<file path="src/rtl/seq_pkg.sv">
// seq_pkg: shared state type, default sizing and CPU opcode constants for prog_sequencer.
package seq_pkg;

  localparam int unsigned SEQ_DEPTH   = 16;
  localparam int unsigned SEQ_TIMEOUT = 64;
  localparam int unsigned INSTR_W     = 16;

  // CPU opcode field (instr[15:13]) values used when building programs
  localparam logic [2:0] OP_MOV = 3'b110;
  localparam logic [2:0] OP_ALU = 3'b101;

  typedef enum logic [2:0] {
    IDLE,
    SYNC,
    LOAD,
    KICK,
    WAIT_LOW,
    WAIT_HIGH,
    DONE
  } seq_state_t;

endpackage

</file>
<file path="src/rtl/prog_mem.sv">
// prog_mem: DEPTH x 16 instruction store, one synchronous write port, one combinational read port.
module prog_mem
  import seq_pkg::*;
#(
  parameter int unsigned DEPTH = SEQ_DEPTH,
  parameter int unsigned AW    = $clog2(DEPTH)
) (
  input  logic               clk,
  input  logic               we,
  input  logic [AW-1:0]      waddr,
  input  logic [INSTR_W-1:0] wdata,
  input  logic [AW-1:0]      raddr,
  output logic [INSTR_W-1:0] rdata
);

  logic [INSTR_W-1:0] mem_q [DEPTH];
  logic [INSTR_W-1:0] mem_d [DEPTH];

  // Write-port update of the array image
  always_comb begin
    mem_d = mem_q;
    if (we) begin
      mem_d[waddr] = wdata;
    end
  end

  // Storage is deliberately not reset so a program survives a sequencer reset
  always_ff @(posedge clk) begin
    mem_q <= mem_d;
  end

  assign rdata = mem_q[raddr];

endmodule

</file>
<file path="src/rtl/prog_sequencer.sv">
// prog_sequencer: feeds a stored program to the CPU through its in/load/s/w handshake.
// Optional watchdog on the CPU wait phases is enabled by defining SEQ_TIMEOUT_EN.
module prog_sequencer
  import seq_pkg::*;
#(
  parameter int unsigned DEPTH   = SEQ_DEPTH,
  parameter int unsigned AW      = $clog2(DEPTH),
  parameter int unsigned TIMEOUT = SEQ_TIMEOUT
) (
  input  logic               clk,
  input  logic               reset,
  input  logic               prog_we,
  input  logic [AW-1:0]      prog_addr,
  input  logic [INSTR_W-1:0] prog_wdata,
  input  logic [AW:0]        prog_len,
  input  logic               start,
  input  logic               cpu_w,
  output logic [INSTR_W-1:0] cpu_in,
  output logic               cpu_load,
  output logic               cpu_s,
  output logic               busy,
  output logic               done,
  output logic               err,
  output logic [AW:0]        pc,
  output logic [AW:0]        retired
);

  localparam int unsigned  PW      = AW + 1;
  localparam logic [PW-1:0] DEPTH_P = PW'(DEPTH);

  seq_state_t    state_q, state_d;
  logic [PW-1:0] pc_q, pc_d;
  logic [PW-1:0] retired_q, retired_d;
  logic [PW-1:0] len_q, len_d;
  logic [PW-1:0] pc_inc;
  logic          busy_q, busy_d;
  logic          done_q, done_d;
  logic          load_q, load_d;
  logic          kick_q, kick_d;

  // Program memory; the host may only write while no run is in progress
  prog_mem #(
    .DEPTH (DEPTH),
    .AW    (AW)
  ) u_mem (
    .clk   (clk),
    .we    (prog_we & ~busy_q),
    .waddr (prog_addr),
    .wdata (prog_wdata),
    .raddr (pc_q[AW-1:0]),
    .rdata (cpu_in)
  );

`ifdef SEQ_TIMEOUT_EN
  localparam int unsigned CW = $clog2(TIMEOUT + 1);

  logic [CW-1:0] cnt_q, cnt_d;
  logic          err_q, err_d;
  logic          waiting;
  logic          wait_met;
  logic          wd_fire;

  // Watchdog fires when a wait state has stalled for a full TIMEOUT window
  always_comb begin
    waiting  = (state_q == SYNC) || (state_q == WAIT_LOW) || (state_q == WAIT_HIGH);
    wait_met = (state_q == WAIT_LOW) ? ~cpu_w : cpu_w;
    wd_fire  = waiting && !wait_met && (cnt_q == CW'(TIMEOUT - 1));
  end

  // Wait counter restarts on every state change
  always_comb begin
    cnt_d = (waiting && (state_d == state_q)) ? cnt_q + CW'(1) : '0;
  end

  assign err = err_q;
`else
  // TIMEOUT only sizes the watchdog; referenced here so both builds share one interface
  if (TIMEOUT == 0) begin : g_timeout_unused
  end

  assign err = 1'b0;
`endif

  // Next-state, counter and registered-output logic
  always_comb begin
    state_d   = state_q;
    pc_d      = pc_q;
    retired_d = retired_q;
    len_d     = len_q;
    pc_inc    = pc_q + PW'(1);
`ifdef SEQ_TIMEOUT_EN
    err_d     = err_q;
`endif

    unique case (state_q)
      IDLE: begin
        if (start) begin
          len_d     = (prog_len > DEPTH_P) ? DEPTH_P : prog_len;
          pc_d      = '0;
          retired_d = '0;
`ifdef SEQ_TIMEOUT_EN
          err_d     = 1'b0;
`endif
          state_d   = (prog_len == '0) ? DONE : SYNC;
        end
      end
      SYNC: begin
        if (cpu_w) state_d = LOAD;
      end
      LOAD:     state_d = KICK;
      KICK:     state_d = WAIT_LOW;
      WAIT_LOW: begin
        if (!cpu_w) state_d = WAIT_HIGH;
      end
      WAIT_HIGH: begin
        if (cpu_w) begin
          pc_d      = pc_inc;
          retired_d = retired_q + PW'(1);
          state_d   = (pc_inc == len_q) ? DONE : LOAD;
        end
      end
      DONE:     state_d = IDLE;
      default:  state_d = IDLE;
    endcase

`ifdef SEQ_TIMEOUT_EN
    if (wd_fire) begin
      state_d = DONE;
      err_d   = 1'b1;
    end
`endif

    busy_d = (state_d != IDLE);
    done_d = (state_d == DONE);
    load_d = (state_d == LOAD);
    kick_d = (state_d == KICK);
  end

  // State and output registers with synchronous active-low reset
  always_ff @(posedge clk) begin
    if (!reset) begin
      state_q   <= IDLE;
      pc_q      <= '0;
      retired_q <= '0;
      len_q     <= '0;
      busy_q    <= 1'b0;
      done_q    <= 1'b0;
      load_q    <= 1'b0;
      kick_q    <= 1'b0;
`ifdef SEQ_TIMEOUT_EN
      cnt_q     <= '0;
      err_q     <= 1'b0;
`endif
    end else begin
      state_q   <= state_d;
      pc_q      <= pc_d;
      retired_q <= retired_d;
      len_q     <= len_d;
      busy_q    <= busy_d;
      done_q    <= done_d;
      load_q    <= load_d;
      kick_q    <= kick_d;
`ifdef SEQ_TIMEOUT_EN
      cnt_q     <= cnt_d;
      err_q     <= err_d;
`endif
    end
  end

  assign cpu_load = load_q;
  assign cpu_s    = kick_q;
  assign busy     = busy_q;
  assign done     = done_q;
  assign pc       = pc_q;
  assign retired  = retired_q;

endmodule
</file>
<file path="config.mk">
export PLATFORM = ihp-sg13g2
export DESIGN_NAME = prog_sequencer
export DESIGN_NICKNAME = d
export VERILOG_FILES = /design/src/rtl/seq_pkg.sv /design/src/rtl/prog_mem.sv /design/src/rtl/prog_sequencer.sv
export SDC_FILE = /design/constraint.sdc
export NUM_CORES = 1
export LEC_CHECK = 0
export BUFFER_PORTS_ARGS = -buffer_cell sg13g2_buf_2
export CAP_MARGIN = 10
export CELL_PAD_IN_SITES_DETAIL_PLACEMENT = 0
export CELL_PAD_IN_SITES_GLOBAL_PLACEMENT = 1
export CORE_MARGIN = 17
export CORE_UTILIZATION = 45
export CTS_CLUSTER_SIZE = 8
export DETAILED_ROUTE_END_ITERATION = 7
export GPL_TIMING_DRIVEN = 0
export PLACE_DENSITY = 0.77
export RECOVER_POWER = 25
export SETUP_SLACK_MARGIN = 0.1
export SYNTH_ARGS = -nofsm -noshare
export SYNTH_HDL_FRONTEND = slang
export SYNTH_HIERARCHICAL = 1
export SYNTH_SLANG_ARGS = --single-unit
</file>
<file path="constraint.sdc">
create_clock -name clk -period 1.5 [get_ports clk]
set_input_delay 0.075 -clock clk [delete_from_list [all_inputs] [get_ports clk]]
set_output_delay 0.075 -clock clk [all_outputs]
set_load 0.05 [all_outputs]
</file>
<file path="ihp-sg13g2_excerpts/config.mk">
# Some lines of ihp-sg13g2/config.mk
# A value set with ?= is a default, which the design's own settings replace.
export DONT_USE_CELLS += \
sg13g2_lgcp_1 \
sg13g2_sighold \
sg13g2_slgcp_1 \
sg13g2_dfrbp_2
export MIN_ROUTING_LAYER    ?= Metal2
export MAX_ROUTING_LAYER    ?= Metal5
</file>
<file path="ihp-sg13g2_excerpts/tech.lef">
# Some lines of ihp-sg13g2/lef/sg13g2_tech.lef
LAYER Metal2
  TYPE ROUTING ;
  DIRECTION VERTICAL ;
  PITCH 0.48 ;
  WIDTH 0.20 ;
END Metal2
LAYER Metal3
  TYPE ROUTING ;
  DIRECTION HORIZONTAL ;
  PITCH 0.42 ;
  WIDTH 0.20 ;
END Metal3
LAYER Metal4
  TYPE ROUTING ;
  DIRECTION VERTICAL ;
  PITCH 0.48 ;
  WIDTH 0.20 ;
END Metal4
LAYER Metal5
  TYPE ROUTING ;
  DIRECTION HORIZONTAL ;
  PITCH 0.42 ;
  WIDTH 0.20 ;
END Metal5
# Some lines of ihp-sg13g2/lef/sg13g2_stdcell.lef
SITE CoreSite
  CLASS CORE ;
  SIZE 0.48 BY 3.78 ;
END CoreSite
</file>
<file path="ihp-sg13g2_excerpts/setRC.tcl">
# Some lines of ihp-sg13g2/setRC.tcl
# kohm/um and pF/um, for estimates until the routed wires are extracted.
set_layer_rc -layer Metal2 -resistance 2.53519E-03 -capacitance 1.69121E-04
set_layer_rc -layer Metal3 -resistance 1.54329E-03 -capacitance 1.82832E-04
set_layer_rc -layer Metal4 -resistance 6.31424E-04 -capacitance 1.66454E-04
set_layer_rc -layer Metal5 -resistance 6.84051E-04 -capacitance 8.57431E-05
set_wire_rc -signal -resistance 2.07259E-03 -capacitance 1.73072E-04
set_wire_rc -clock -resistance 2.48603E-03 -capacitance 1.44812E-04
</file>
<file path="ihp-sg13g2_excerpts/cells.lib">
/* Excerpt of the cell library that the flow read, with its values unchanged. It holds, for a
   selection of cell families, the type with the most total area after synthesis (run 1). Some cells
   of the worst setup path after layout (run 1) are included. Delay tables are given for some arcs
   of that path, cut to the rows and columns near its slews and loads. Of an arc's conditions, only
   those that set its delay on the path are kept. Further tables are examples, with their first few
   index points only. Everything else is left out. */
/* ihp-sg13g2/lib/sg13g2_stdcell_typ_1p20V_25C.lib */
library (sg13g2_stdcell_typ_1p20V_25C) {
  delay_model : table_lookup;
  capacitive_load_unit (1,pf);
  leakage_power_unit : "1pW";
  time_unit : "1ns";
  voltage_unit : "1V";
  nom_temperature : 25;
  nom_voltage : 1.2;
  operating_conditions (sg13g2_stdcell_typ_1p20V_25C) {
    process : 1;
    temperature : 25;
    voltage : 1.2;
  }
  power_lut_template (POWER_7x7ds1) {
    variable_1 : input_transition_time;
    variable_2 : total_output_net_capacitance;
  }
  lu_table_template (TIMING_DELAY_7x7ds1) {
    variable_1 : input_net_transition;
    variable_2 : total_output_net_capacitance;
  }
  power_lut_template (passive_POWER_7x1ds1) {
    variable_1 : input_transition_time;
  }
  cell (sg13g2_a22oi_1) {
    area : 10.8486;
    cell_leakage_power : 138.865;
    pin (Y) {
      direction : "output";
      function : "!((A1*A2)+(B1*B2))";
      timing () {
        related_pin : "B1";
        timing_sense : negative_unate;
        timing_type : combinational;
        when : "(A1 * !A2)";
        cell_rise (TIMING_DELAY_7x7ds1) {
          index_1 ("0.0186, 0.0966");
          index_2 ("0.001, 0.0234");
          values ( \
            "0.0570122, 0.189285", \
            "0.0875936, 0.225227" \
          );
        }
      }
    }
    pin (A1) {
      direction : "input";
      capacitance : 0.00310361;
    }
    pin (A2) {
      direction : "input";
      capacitance : 0.00309569;
    }
    pin (B1) {
      direction : "input";
      capacitance : 0.00303787;
    }
    pin (B2) {
      direction : "input";
      capacitance : 0.00301539;
    }
  }
  cell (sg13g2_buf_16) {
    area : 45.36;
    pin (X) {
      direction : "output";
      function : "A";
      timing () {
        related_pin : "A";
        timing_sense : positive_unate;
        timing_type : combinational;
        cell_rise (TIMING_DELAY_7x7ds1) {
          index_1 ("0.0186, 0.0966");
          index_2 ("0.001, 0.3744, 0.624");
          values ( \
            "0.0559696, 0.129942, 0.174003", \
            "0.09361, 0.168776, 0.212744" \
          );
        }
      }
    }
    pin (A) {
      direction : "input";
      capacitance : 0.0170499;
    }
  }
  cell (sg13g2_buf_2) {
    area : 9.072;
    pin (X) {
      direction : "output";
      function : "A";
      timing () {
        related_pin : "A";
        timing_sense : positive_unate;
        timing_type : combinational;
        cell_rise (TIMING_DELAY_7x7ds1) {
          index_1 ("0.0186, 0.0966");
          index_2 ("0.001, 0.0468");
          values ( \
            "0.0560683, 0.126202", \
            "0.0935084, 0.164723" \
          );
        }
      }
    }
    pin (A) {
      direction : "input";
      capacitance : 0.00261926;
    }
  }
  cell (sg13g2_buf_8) {
    area : 23.5872;
    cell_leakage_power : 692.69;
    pin (X) {
      direction : "output";
      function : "A";
    }
    pin (A) {
      direction : "input";
      capacitance : 0.00856578;
    }
  }
  cell (sg13g2_dfrbpq_1) {
    area : 48.9888;
    cell_leakage_power : 510.516;
    pin (Q) {
      direction : "output";
      function : "IQ";
    }
    pin (CLK) {
      direction : "input";
      capacitance : 0.00276968;
      internal_power () {
        rise_power (passive_POWER_7x1ds1) {
          index_1 ("0.0186, 0.0966");
          values ( \
            "0.0110468, 0.0106605" \
          );
        }
      }
    }
    pin (D) {
      direction : "input";
      capacitance : 0.00141962;
    }
    pin (RESET_B) {
      direction : "input";
      capacitance : 0.00508666;
    }
    ff (IQ,IQN) {
      clear : "RESET_B'";
      clocked_on : "CLK";
      next_state : "D";
    }
  }
  cell (sg13g2_dfrbpq_2) {
    area : 50.8032;
    pin (Q) {
      direction : "output";
      function : "IQ";
      timing () {
        related_pin : "CLK";
        timing_sense : non_unate;
        timing_type : rising_edge;
        cell_rise (TIMING_DELAY_7x7ds1) {
          index_1 ("0.0186, 0.0966");
          index_2 ("0.001, 0.0468, 0.078");
          values ( \
            "0.167479, 0.239245, 0.282804", \
            "0.205028, 0.276785, 0.320311" \
          );
        }
      }
    }
    pin (CLK) {
      direction : "input";
      capacitance : 0.00277906;
    }
    pin (D) {
      direction : "input";
      capacitance : 0.00142328;
    }
    pin (RESET_B) {
      direction : "input";
      capacitance : 0.00513072;
    }
    ff (IQ,IQN) {
      clear : "RESET_B'";
      clocked_on : "CLK";
      next_state : "D";
    }
  }
  cell (sg13g2_mux2_1) {
    area : 18.144;
    cell_leakage_power : 246.339;
    pin (X) {
      direction : "output";
      function : "(!S*A0)+(S*A1)";
      internal_power () {
        related_pin : "S";
        rise_power (POWER_7x7ds1) {
          index_1 ("0.0186, 0.0966");
          index_2 ("0.001, 0.0234");
          values ( \
            "0.00907677, 0.00945737", \
            "0.00898543, 0.00934673" \
          );
        }
      }
    }
    pin (A0) {
      direction : "input";
      capacitance : 0.00278055;
    }
    pin (A1) {
      direction : "input";
      capacitance : 0.00288461;
    }
    pin (S) {
      direction : "input";
      capacitance : 0.00505031;
    }
  }
  cell (sg13g2_mux4_1) {
    area : 38.1024;
    pin (X) {
      direction : "output";
      function : "(A0*(!S0*!S1))+(A1*(S0*!S1))+(A2*(!S0*S1))+(A3*(S0*S1))";
      timing () {
        related_pin : "S0";
        timing_sense : negative_unate;
        timing_type : combinational;
        when : "(A2 * !A3 * S1)";
        cell_fall (TIMING_DELAY_7x7ds1) {
          index_1 ("0.0186, 0.0966");
          index_2 ("0.001, 0.0234");
          values ( \
            "0.194835, 0.275779", \
            "0.234428, 0.315231" \
          );
        }
      }
    }
    pin (A0) {
      direction : "input";
      capacitance : 0.0027824;
    }
    pin (A1) {
      direction : "input";
      capacitance : 0.00275974;
    }
    pin (A2) {
      direction : "input";
      capacitance : 0.00278105;
    }
    pin (A3) {
      direction : "input";
      capacitance : 0.00284281;
    }
    pin (S0) {
      direction : "input";
      capacitance : 0.00824878;
    }
    pin (S1) {
      direction : "input";
      capacitance : 0.00501805;
    }
  }
  cell (sg13g2_nand2_2) {
    area : 10.8864;
    pin (Y) {
      direction : "output";
      function : "!(A*B)";
      timing () {
        related_pin : "A";
        timing_sense : negative_unate;
        timing_type : combinational;
        cell_fall (TIMING_DELAY_7x7ds1) {
          index_1 ("0.0966, 0.174");
          index_2 ("0.001, 0.0468");
          values ( \
            "0.0486642, 0.169885", \
            "0.0604594, 0.205843" \
          );
        }
      }
    }
    pin (A) {
      direction : "input";
      capacitance : 0.00559162;
    }
    pin (B) {
      direction : "input";
      capacitance : 0.00571313;
    }
  }
}
</file>
-- Cells and area after synthesis (run 1), for the excerpt's cell types
- instances and area (library cell ; number ; total area (um^2)):
    dfrbpq_1 ; 278 ; 13618.9
    mux2_1 ; 209 ; 3792.1
    mux4_1 ; 64 ; 2438.6
    buf_8 ; 26 ; 613.3
    a22oi_1 ; 33 ; 358.0
    buf_2 ; 4 ; 36.3
    other types (31) ; 263 ; 2939.3
    total ; 877 ; 23796.4

-- Cell delays on the worst setup path of the routed design (run 1)
Loads are pin plus wire capacitance. Wire resistance can move a delay away from a plain table lookup.
- path type: reg2out
- launch clock arrival: 0.3053 ns
- arc by arc (library cell ; arc ; transitions ; input wire delay (ns) ; input slew (ns) ; output load (pF) ; arc delay (ns)):
    dfrbpq_2 ; CLK to Q ; rise to rise ; 0.0000 ; 0.0246 ; 0.0145 ; 0.1915
    buf_8 ; A to X ; rise to rise ; 0.0002 ; 0.0427 ; 0.0229 ; 0.0761
    buf_16 ; A to X ; rise to rise ; 0.0003 ; 0.0255 ; 0.1391 ; 0.0849
    buf_16 ; A to X ; rise to rise ; 0.0025 ; 0.0472 ; 0.0305 ; 0.0755
    buf_16 ; A to X ; rise to rise ; 0.0010 ; 0.0227 ; 0.1165 ; 0.0769
    buf_2 ; A to X ; rise to rise ; 0.0000 ; 0.0414 ; 0.0094 ; 0.0798
    buf_8 ; A to X ; rise to rise ; 0.0001 ; 0.0310 ; 0.0115 ; 0.0660
    mux4_1 ; S0 to X ; rise to fall ; 0.0001 ; 0.0199 ; 0.0113 ; 0.2324
    a22oi_1 ; B1 to Y ; fall to rise ; 0.0003 ; 0.0626 ; 0.0098 ; 0.1274
    nand2_2 ; A to Y ; rise to fall ; 0.0001 ; 0.1208 ; 0.0099 ; 0.0773
    buf_8 ; A to X ; fall to fall ; 0.0001 ; 0.0565 ; 0.0534 ; 0.0992
- arrival time: 1.4979 ns
- data required time: 1.4250 ns
- setup slack: -0.0729 ns

==> results_dict.tcl, run 1 <==
set metrics [dict create \
    status "complete, but fails checks" \
    violations "setup timing" \
    grt_use_metal3_pct 14.7 \
    wl_per_cell_um 33.4 \
    viasPerCell 5.80 \
    yosysTopAreaCell "dfrbpq_1" \
    start_util_pct 45.7 \
    core_mm2 0.0520 \
    drive_gt1_share_pct 18.9 \
    ios 61 \
    reg2reg_depth 7 \
    finalCritPeriodShare_pct 105 \
    dp_cells 1249 \
    final_common_cell "tiehi" \
    gp_congestion 0.479 \
    grt_overflow_total 0 \
    setup_ws_ns -0.0729 \
    fmax_ghz 0.636 \
    dp_slack_ns -0.831 \
    cts_tree "done" \
    crit_cells 10 \
    use_metal4_pct 0.0865 \
    metal4RoutedLength_um 446 \
    period_minus_slack_ns 1.57 \
    hold_viol 0 \
    first_iter_violations 220 \
    grt_pass1_vias 8716 \
    slowest_stage "mux4_1" \
    holdPathStages 3 \
    grt_first_pass_wirelength_um 67000 \
    yosysWarningCount 4 \
    finalNonFillerCells 1347 \
    slew_violations 0 \
    numClockSinks 278 \
    slew_headroom_pct 89.8 \
    metal2_usage_pct 19.8 \
    wl_metal2_um 23600 \
    max_stage_delay_ns 0.23 \
    grt_use_total_pct 8.51 \
    yosysUniqueCellTypes 37 \
    ant_nets 0 \
    rows 60 \
    postSynthCellCount 877 \
    first_pass_iters 4 \
    path_max_fanout 8 \
    die_h_um 264 \
    antenna_found_initial 0 \
    yosysTopAreaCellShare_pct 57.2 \
    leakage_nw 1620 \
    avgSynthCellArea_um2 27.1 \
    busiest_layer "Metal2" \
    hold_path_class "input pin to register" \
    power_density_mw_per_mm2 714 \
    area_delta_synth_final_pct 27.3 \
    wirelength_um 45100 \
    clk-insertion-delay-late_ns 0.31 \
    seq_area_frac_synth_pct 57.2 \
    cp_num_buf_inv 7 \
    ys_top_cells_by_area "dfrbpq_1, mux2_1, mux4_1" \
    syn-cell-area_mm2 0.0238 \
    crit_type "register to output pin" \
    drv_cap 0 \
    ys.flop_type "dfrbpq_1" \
    grt_start_max_net_pins 9 \
    tightest_slew_ns 0.257 \
    dr_total_vias 7814 \
    final_core_util_pct 58.2 \
    die_area_mm2 0.0697 \
    dp_hpwl_um 33600 \
    clk_path_buf_depth 3 \
    finalSetupViolations 17 \
    crit_path_end_kind "output pin" \
    arrival_ns 1.50 \
    peakVddDrop_uv 11200 \
    path_delay_family "buffers and inverters" \
    port_buffers 40 \
    layout_common_cells "tiehi, dfrbpq_1, mux2_1, buf_1, buf_8" \
    cp_cell_sequence "buf_8 -> buf_16 -> buf_16 -> buf_16 -> buf_2 -> buf_8 -> mux4_1 -> a22oi_1 -> nand2_2 -> buf_8" \
    clkTransAtPathRegs_ns 0.03 \
    cts_buffers 44 \
    h-tree-depth 3 \
    route.detailed.drc 0 \
    rsz0062_at_grt "true" \
    nWellTaps 0 \
    crit_required_ns 1.42 \
    root_buffer "buf_8" \
    antenna_cells 0 \
    drv_fanout 0 \
    fin_skew_ns 0.00434 \
    chipWidth_um 264 \
    metal3_wirelength_um 21000 \
    layout.nets 1373 \
    ys_ff_latch 278 \
    start_kind "register" \
]
worst min-delay path, cell delays in order:
cell	delay, ns
buf_2	0.06
nor2_1	0.06
a221oi_1	0.10
worst paths after layout:
path / start / endpoint / slack (ns)
worst max register to register: busy$_SDFF_PN0_ / u_mem/mem_q[124]$_DFFE_PP_ / -0.01
worst min-delay path: start / busy$_SDFF_PN0_ / 0.05
worst min register to register: len_q[2]$_SDFFE_PN0P_ / len_q[2]$_SDFFE_PN0P_ / 0.31
worst max-delay path: pc[2]$_SDFFE_PN0P_ / cpu_in[12] / -0.07
layer usage:
layer   up-vias  part of all wire (%)
Metal4        0                  0.99
Metal2     3582                    52
Metal1     4175                     -
Metal5        -                     0
Metal3       57                    47
kinds of logic (layout without fill, tap and decap cells):
kind of cell | count (synthesis) | in the layout | share of synthesized area (%)
AO/OA/AOI/OAI | 64 | 64 | 2.82
XOR/XNOR | 5 | 5 | 0.305
buffers and inverters | 98 | 292 | 5.25
flip-flops | 278 | 278 | 57.2
multiplexers | 321 | 321 | 30.2
other | 3 | 279 | 0.0915
AND/OR/NAND/NOR | 108 | 108 | 4.10
power breakdown:
group / internal [mW] / total, mW / switching, mW
Sequential: 12.2 / 12.8 / 0.572
Clock: 4.30 / 6.54 / 2.23
Combinational: 1.44 / 2.29 / 0.853
area by class of cell:
type                    instances  area [um2]
clock inverters                 1        7.26
tie cells                     279        2020
multi-input cells             498        8950
flip-flops and latches        278       13600
plain buffers                  92        1530
inverters                       6        32.7
fillers                      2532       21700
clock buffers                  49        2030
repair buffers                144        2100
synthesized netlist by cell type (5+ instances only):
master and count:
mux2_1 209, mux2_2 48, a21oi_1 19, nand2_1 30, mux4_1 64, nor2_1 26, a221oi_1 5, inv_1 6
buf_1 46, o21ai_1 6, nor3_1 7, nand3b_1 10, nor2b_1 7, buf_8 26, dfrbpq_1 278, buf_4 15
a22oi_1 33, nand2b_1 5
registers in the layout (all words and copies together) (netlist names):
| name | flops |
|---|---|
| busy | 1 |
| cpu_load | 1 |
| cpu_s | 1 |
| done | 1 |
| len_q | 5 |
| pc | 5 |
| retired | 5 |
| state_q | 3 |
| u_mem/mem_q | 256 |
through the flow:
stage               total power [mW]  area [um2]  hold WS [ns]  setup TNS [ns]
CTS                             21.7       29800        0.0350           -1.05
finish                          21.6       30300        0.0505          -0.380
global placement                14.9       26200         0.270           -2.90
detailed placement              15.0       26600         0.274          -23.39
global route                    22.3       30300        0.0404           -5.19
floorplan                       14.4       25900         0.162               0
timing repair:
| action | 4_1_cts | 5_1_grt |
|---|---|---|
| gates resized for setup | 142 | 45 |
| hold buffers | 6 | 0 |
| pin swaps | 26 | 18 |
| setup buffers | 16 | 26 |
| endpoints found under the setup margin | 146 | 154 |
| endpoints found under the hold margin | 10 | 0 |
Power figures use the tool's default switching activity.
==> run 2, diff against run 1 <==
- CTS_BUF_LIST: not set -> sg13g2_buf_8
- HOLD_SLACK_MARGIN: not set -> 0.05
==> run 2 against run 1 <==
- the flow still finishes with violations (setup timing)
- sequential share of layout area up 1.9 points
- non-clock buffer count down 14
- first-iteration DRC count down 2.3%
- critical path type unchanged
==> results_dict.tcl, run 2 (synthesis gave the netlist of run 1 again) <==
set metrics [dict create \
    status "complete, but fails checks" \
    violations "setup timing" \
    core_mm2 0.0520 \
    clk_path_buf_depth 3 \
    rows 60 \
    grt_start_max_net_pins 9 \
    hold_path_class "input pin to register" \
    crit_path_end_kind "output pin" \
    top_register "u_mem/mem_q" \
    seqCellArea_mm2 0.0136 \
    route.detailed.drc 0 \
    dpl_cell_area_mm2 0.0266 \
    grt_overflow_total 0 \
    fin_skew_ns 0.00571 \
    dp_slack_ns -0.831 \
    gp_congestion 0.479 \
    wl_metal2_um 23500 \
    worstReg2RegEnd "u_mem/mem_q[13]$_DFFE_PP_" \
    ant_nets 0 \
    r2r-start "busy$_SDFF_PN0_" \
    layout_common_cells "tiehi, dfrbpq_1, mux2_1, buf_8, buf_1" \
    start_kind "register" \
    finalNonFillerCells 1333 \
    hold-worst-slack_ns 0.0738 \
    wl_per_cell_um 33.6 \
    drv_cap 0 \
    clk-insertion-delay-late_ns 0.29 \
    crit_type "register to output pin" \
    crit_start "pc[2]$_SDFFE_PN0P_" \
    slew_violations 0 \
    final_common_cell "tiehi" \
    leakage_nw 1650 \
    antenna_cells 0 \
    fillers 2637 \
    rrSetupSlack_ns 0.02 \
    ios 61 \
    reg2reg_depth 8 \
    drive_gt1_share_pct 18.0 \
    final_area_mm2 0.0291 \
    peakVddDrop_uv 14300 \
    root_buffer "buf_8" \
    first_pass_iters 4 \
    drv_fanout 0 \
    area_delta_synth_final_pct 22.2 \
    numClockSinks 278 \
    path_max_fanout 8 \
    metal3_wirelength_um 20800 \
    cts_buffers 44 \
    first_iter_violations 215 \
    tightest_slew_ns 0.292 \
    crit_end "cpu_in[12]" \
    die_h_um 264 \
    power_density_mw_per_mm2 666 \
    dp_cells 1249 \
    start_util_pct 45.7 \
    largest_reg_flops 256 \
    layout.nets 1359 \
    setup_ws_ns -0.0729 \
    dp_hpwl_um 33600 \
    totalPowerFinal_mw 19.4 \
    grt_first_pass_wirelength_um 66800 \
    arrival_ns 1.50 \
    dr_total_vias 7763 \
    slew_headroom_pct 88.4 \
    holdPathStages 2 \
    crit_required_ns 1.42 \
    wirelength_um 44700 \
    port_buffers 40 \
    finalSetupViolations 4 \
    grt_use_total_pct 8.48 \
    cts_tree "done" \
    clkTransAtPathRegs_ns 0.03 \
    chipWidth_um 264 \
    hold_viol 0 \
    die_area_mm2 0.0697 \
    multi_input_area_mm2 0.00896 \
    finalCritPeriodShare_pct 105 \
    metal4RoutedLength_um 367 \
    antenna_found_initial 0 \
    fmax_ghz 0.636 \
    h-tree-depth 3 \
    nWellTaps 0 \
    grt_pass1_vias 8677 \
    viasPerCell 5.82 \
    finalSetupTns_ns -0.184 \
    period_minus_slack_ns 1.57 \
    rsz0062_at_grt "true" \
    final_core_util_pct 55.9 \
]
==> run 2: changes by cell type in the layout (fill, tap and decap cells not counted) <==
cell           change
buf_16            -42
buf_8             +31
buf_4              -7
dlygate4sd3_1      +3
buf_2              +1
nor2b_1            -1
nor2b_2            +1
nor3_1             -1
nor3_2             +1
==> run 2: worst min path at each step <==
| stage | start | endpoint | slack [ns] |
|---|---|---|---|
| 2_1_floorplan | reset | pc[3]$_SDFFE_PN0P_ | 0.16 |
| 3_3_place_gp | prog_len[3] | len_q[3]$_SDFFE_PN0P_ | 0.27 |
| 3_5_place_dp | prog_len[3] | len_q[3]$_SDFFE_PN0P_ | 0.27 |
| 4_1_cts | prog_wdata[1] | u_mem/mem_q[17]$_DFFE_PP_ | 0.06 |
| 5_1_grt | prog_wdata[4] | u_mem/mem_q[244]$_DFFE_PP_ | 0.06 |
| 6_report | prog_wdata[4] | u_mem/mem_q[20]$_DFFE_PP_ | 0.07 |
==> run 2: layout make-up <==
class	instances	area share, %
buffer	92	4.70
clock buffer	49	3.97
clock inverter	1	0.0249
inverter	6	0.112
multi-input combinational	498	30.8
sequential	278	46.8
tie	279	6.96
timing repair buffer	130	6.59
==> run 2: report_power, final <==
part | switching, mW | total [mW] | internal (mW)
registers | 0.573 | 12.8 | 12.2
clock network | 1.88 | 4.29 | 2.41
logic | 0.854 | 2.30 | 1.44
total | 3.31 | 19.4 | 16.1
==> run 2: critical path: stages (launching register included) <==
cell and delay, ns:
dfrbpq_2 0.19, buf_8 0.08, buf_16 0.09, buf_16 0.08, buf_16 0.08, buf_1 0.08, buf_8 0.07, mux4_1 0.24
a22oi_1 0.13, nand2_2 0.08, buf_8 0.10
==> run 2: repair_timing <==
item / 4_1_cts / 5_1_grt
hold buffers: 9 / 0
gates resized for setup: 142 / 42
cloned: 0 / 0
setup buffers: 12 / 13
endpoints found under the setup margin: 146 / 155
pin swaps: 26 / 17
endpoints found under the hold margin: 10 / 0
==> run 2: metal layers <==
layer	up-vias	part of all wire, %	GRT usage, %
Metal4	0	0.82	0.0494
Metal2	3559	53	19.8
Metal3	56	47	14.6
Metal1	4148	-	-
Metal5	-	0	0
==> run 3, diff against run 2 <==
- CORE_MARGIN: 17 -> 22
==> run 3 against run 2 <==
- the run still ends with setup timing unresolved
- hold slack worse by 0.0017 ns
- sequential power hardly changed
- fmax is 0.14% higher
- combinational power hardly changed
- global-route usage is 0.73 points lower
- via count is 0.18% lower
- setup slack better by 0.0021 ns
- register-to-register slack worse by 0.09 ns
- first-iteration DRC count is 36% higher
- sequential cell count stayed put
- sequential share of layout area is 0.33 points lower
- highest routed layer is now Metal5
==> results_dict.tcl, run 3 (synthesis gave the netlist of run 1 again) <==
set metrics [dict create \
    chipWidth_um 274 \
    die_h_um 274 \
    cts_buffers 44 \
    route.detailed.drc 0 \
    slew_violations 0 \
    core_mm2 0.0520 \
    crit_path_end_kind "output pin" \
    tightest_slew_ns 0.285 \
    start_util_pct 45.7 \
    arrival_ns 1.50 \
    port_buffers 40 \
    dr_total_vias 7749 \
    numClockSinks 278 \
    dp_cells 1249 \
    area_delta_synth_final_pct 23.1 \
    largest_reg_flops 256 \
    wl_per_cell_um 33.1 \
    antenna_found_initial 0 \
    clk-insertion-delay-late_ns 0.29 \
    start_kind "register" \
    peakVddDrop_uv 7080 \
    swShare_pct 17.0 \
    p_comb_share_pct 11.8 \
    finalSetupViolations 37 \
    grt_first_pass_wirelength_um 66600 \
    hold_path_class "input pin to register" \
    final_area_mm2 0.0293 \
    ant_nets 0 \
    leakage_nw 1650 \
    p_int_mw 16.1 \
    setup_ws_ns -0.0708 \
    clk_path_buf_depth 3 \
    clkTransAtPathRegs_ns 0.03 \
    cts_tree "done" \
    power_density_mw_per_mm2 661 \
    first_pass_iters 8 \
    crit_required_ns 1.42 \
    layout_common_cells "tiehi, dfrbpq_1, mux2_1, buf_1, buf_8" \
    finalNonFillerCells 1348 \
    rows 60 \
    power_frac_clock_pct 22.1 \
    grt_pass1_vias 8658 \
    drive_gt1_share_pct 18.5 \
    fin_skew_ns 0.00404 \
    layout.nets 1374 \
    slew_headroom_pct 88.6 \
    root_buffer "buf_8" \
    finalCritPeriodShare_pct 105 \
    grt_overflow_total 0 \
    nWellTaps 0 \
    die_area_mm2 0.0751 \
    p_switching_mw 3.29 \
    fmax_ghz 0.637 \
    drv_fanout 0 \
    ios 61 \
    top_register "u_mem/mem_q" \
    drv_cap 0 \
    period_minus_slack_ns 1.57 \
    gp_congestion 0.489 \
    hold_viol 0 \
    path_max_fanout 7 \
    h-tree-depth 3 \
    grt_use_total_pct 7.76 \
    viasPerCell 5.75 \
    first_iter_violations 292 \
    crit_type "register to output pin" \
    wirelength_um 44600 \
    rsz0062_at_grt "true" \
    final_common_cell "tiehi" \
    seqPwrFrac_pct 66.0 \
    dp_hpwl_um 33900 \
    violations "setup timing" \
    status "complete, but fails checks" \
    dpl_cell_area_mm2 0.0266 \
    antenna_cells 0 \
    grt_start_max_net_pins 9 \
]
==> run 3: layer usage <==
layer / part of all wire [%] / GRT usage [%] / vias to the layer above / wire length, um
Metal2: 53 / 18.6 / 3515 / 23800
Metal4: 1.2 / 0.0114 / 2 / 525
Metal3: 45 / 13.0 / 64 / 20300
Metal1: - / - / 4168 / -
Metal5: 0.076 / 0 / - / 34
==> run 3: worst paths after layout <==
path              slack, ns  cells after the start                    endpoint                  start
setup / recovery      -0.07                      9                  cpu_in[10]     pc[2]$_SDFFE_PN0P_
hold / removal         0.07                      3             busy$_SDFF_PN0_                  start
setup reg to reg      -0.07                      7  u_mem/mem_q[190]$_DFFE_PP_        busy$_SDFF_PN0_
hold reg to reg        0.31                      2       len_q[4]$_SDFFE_PN0P_  len_q[4]$_SDFFE_PN0P_
==> run 3: final cells by class <==
class / instances / area [um2]
plain buffers: 92 / 1440
clock buffers: 49 / 1160
clock inverters: 1 / 7.26
fillers: 2580 / 22700
inverters: 6 / 32.7
multi-input cells: 498 / 8960
flip-flops and latches: 278 / 13600
tie cells: 279 / 2020
repair buffers: 145 / 2040
==> run 3: power groups by stage <==
stage / Sequential (mW) / Clock (mW) / Combinational (mW)
3_5_place_dp: 12.9 / 0 / 2.15
6_report: 12.8 / 4.29 / 2.29
4_1_cts: 12.8 / 4.35 / 2.29
5_1_grt: 12.9 / 4.61 / 2.48
2_1_floorplan: 12.7 / 0 / 1.77
3_3_place_gp: 12.8 / 0 / 2.09
==> run 3: what timing repair did <==
| item | in CTS | in global routing |
|---|---|---|
| hold buffers | 8 | 0 |
| setup buffers | 11 | 30 |
| resized for setup | 133 | 45 |
| endpoints found under the setup margin | 145 | 146 |
| endpoints found under the hold margin | 12 | 0 |
| pin swaps | 29 | 28 |
==> run 3: stage by stage <==
step	util (%)	TNS [ns]	total power [mW]	worst slack, ns	hold slack, ns
detailed placement	51.2	-26.28	15.0	-0.916	0.276
floorplan	-	0	14.4	0.150	0.162
CTS	55.4	-1.04	19.4	-0.115	0.0506
global placement	50.4	-2.75	14.9	-0.269	0.279
finish	56.3	-1.29	19.4	-0.0708	0.0721
global route	56.3	-12.38	20.0	-0.209	0.0557
==> run 3: critical path, stage by stage (launching register included) <==
cell,delay [ns]
dfrbpq_2,0.19
buf_8,0.07
buf_16,0.08
buf_16,0.07
buf_1,0.10
buf_16,0.09
mux4_1,0.23
a22oi_1,0.18
nand2_2,0.10
buf_8,0.10
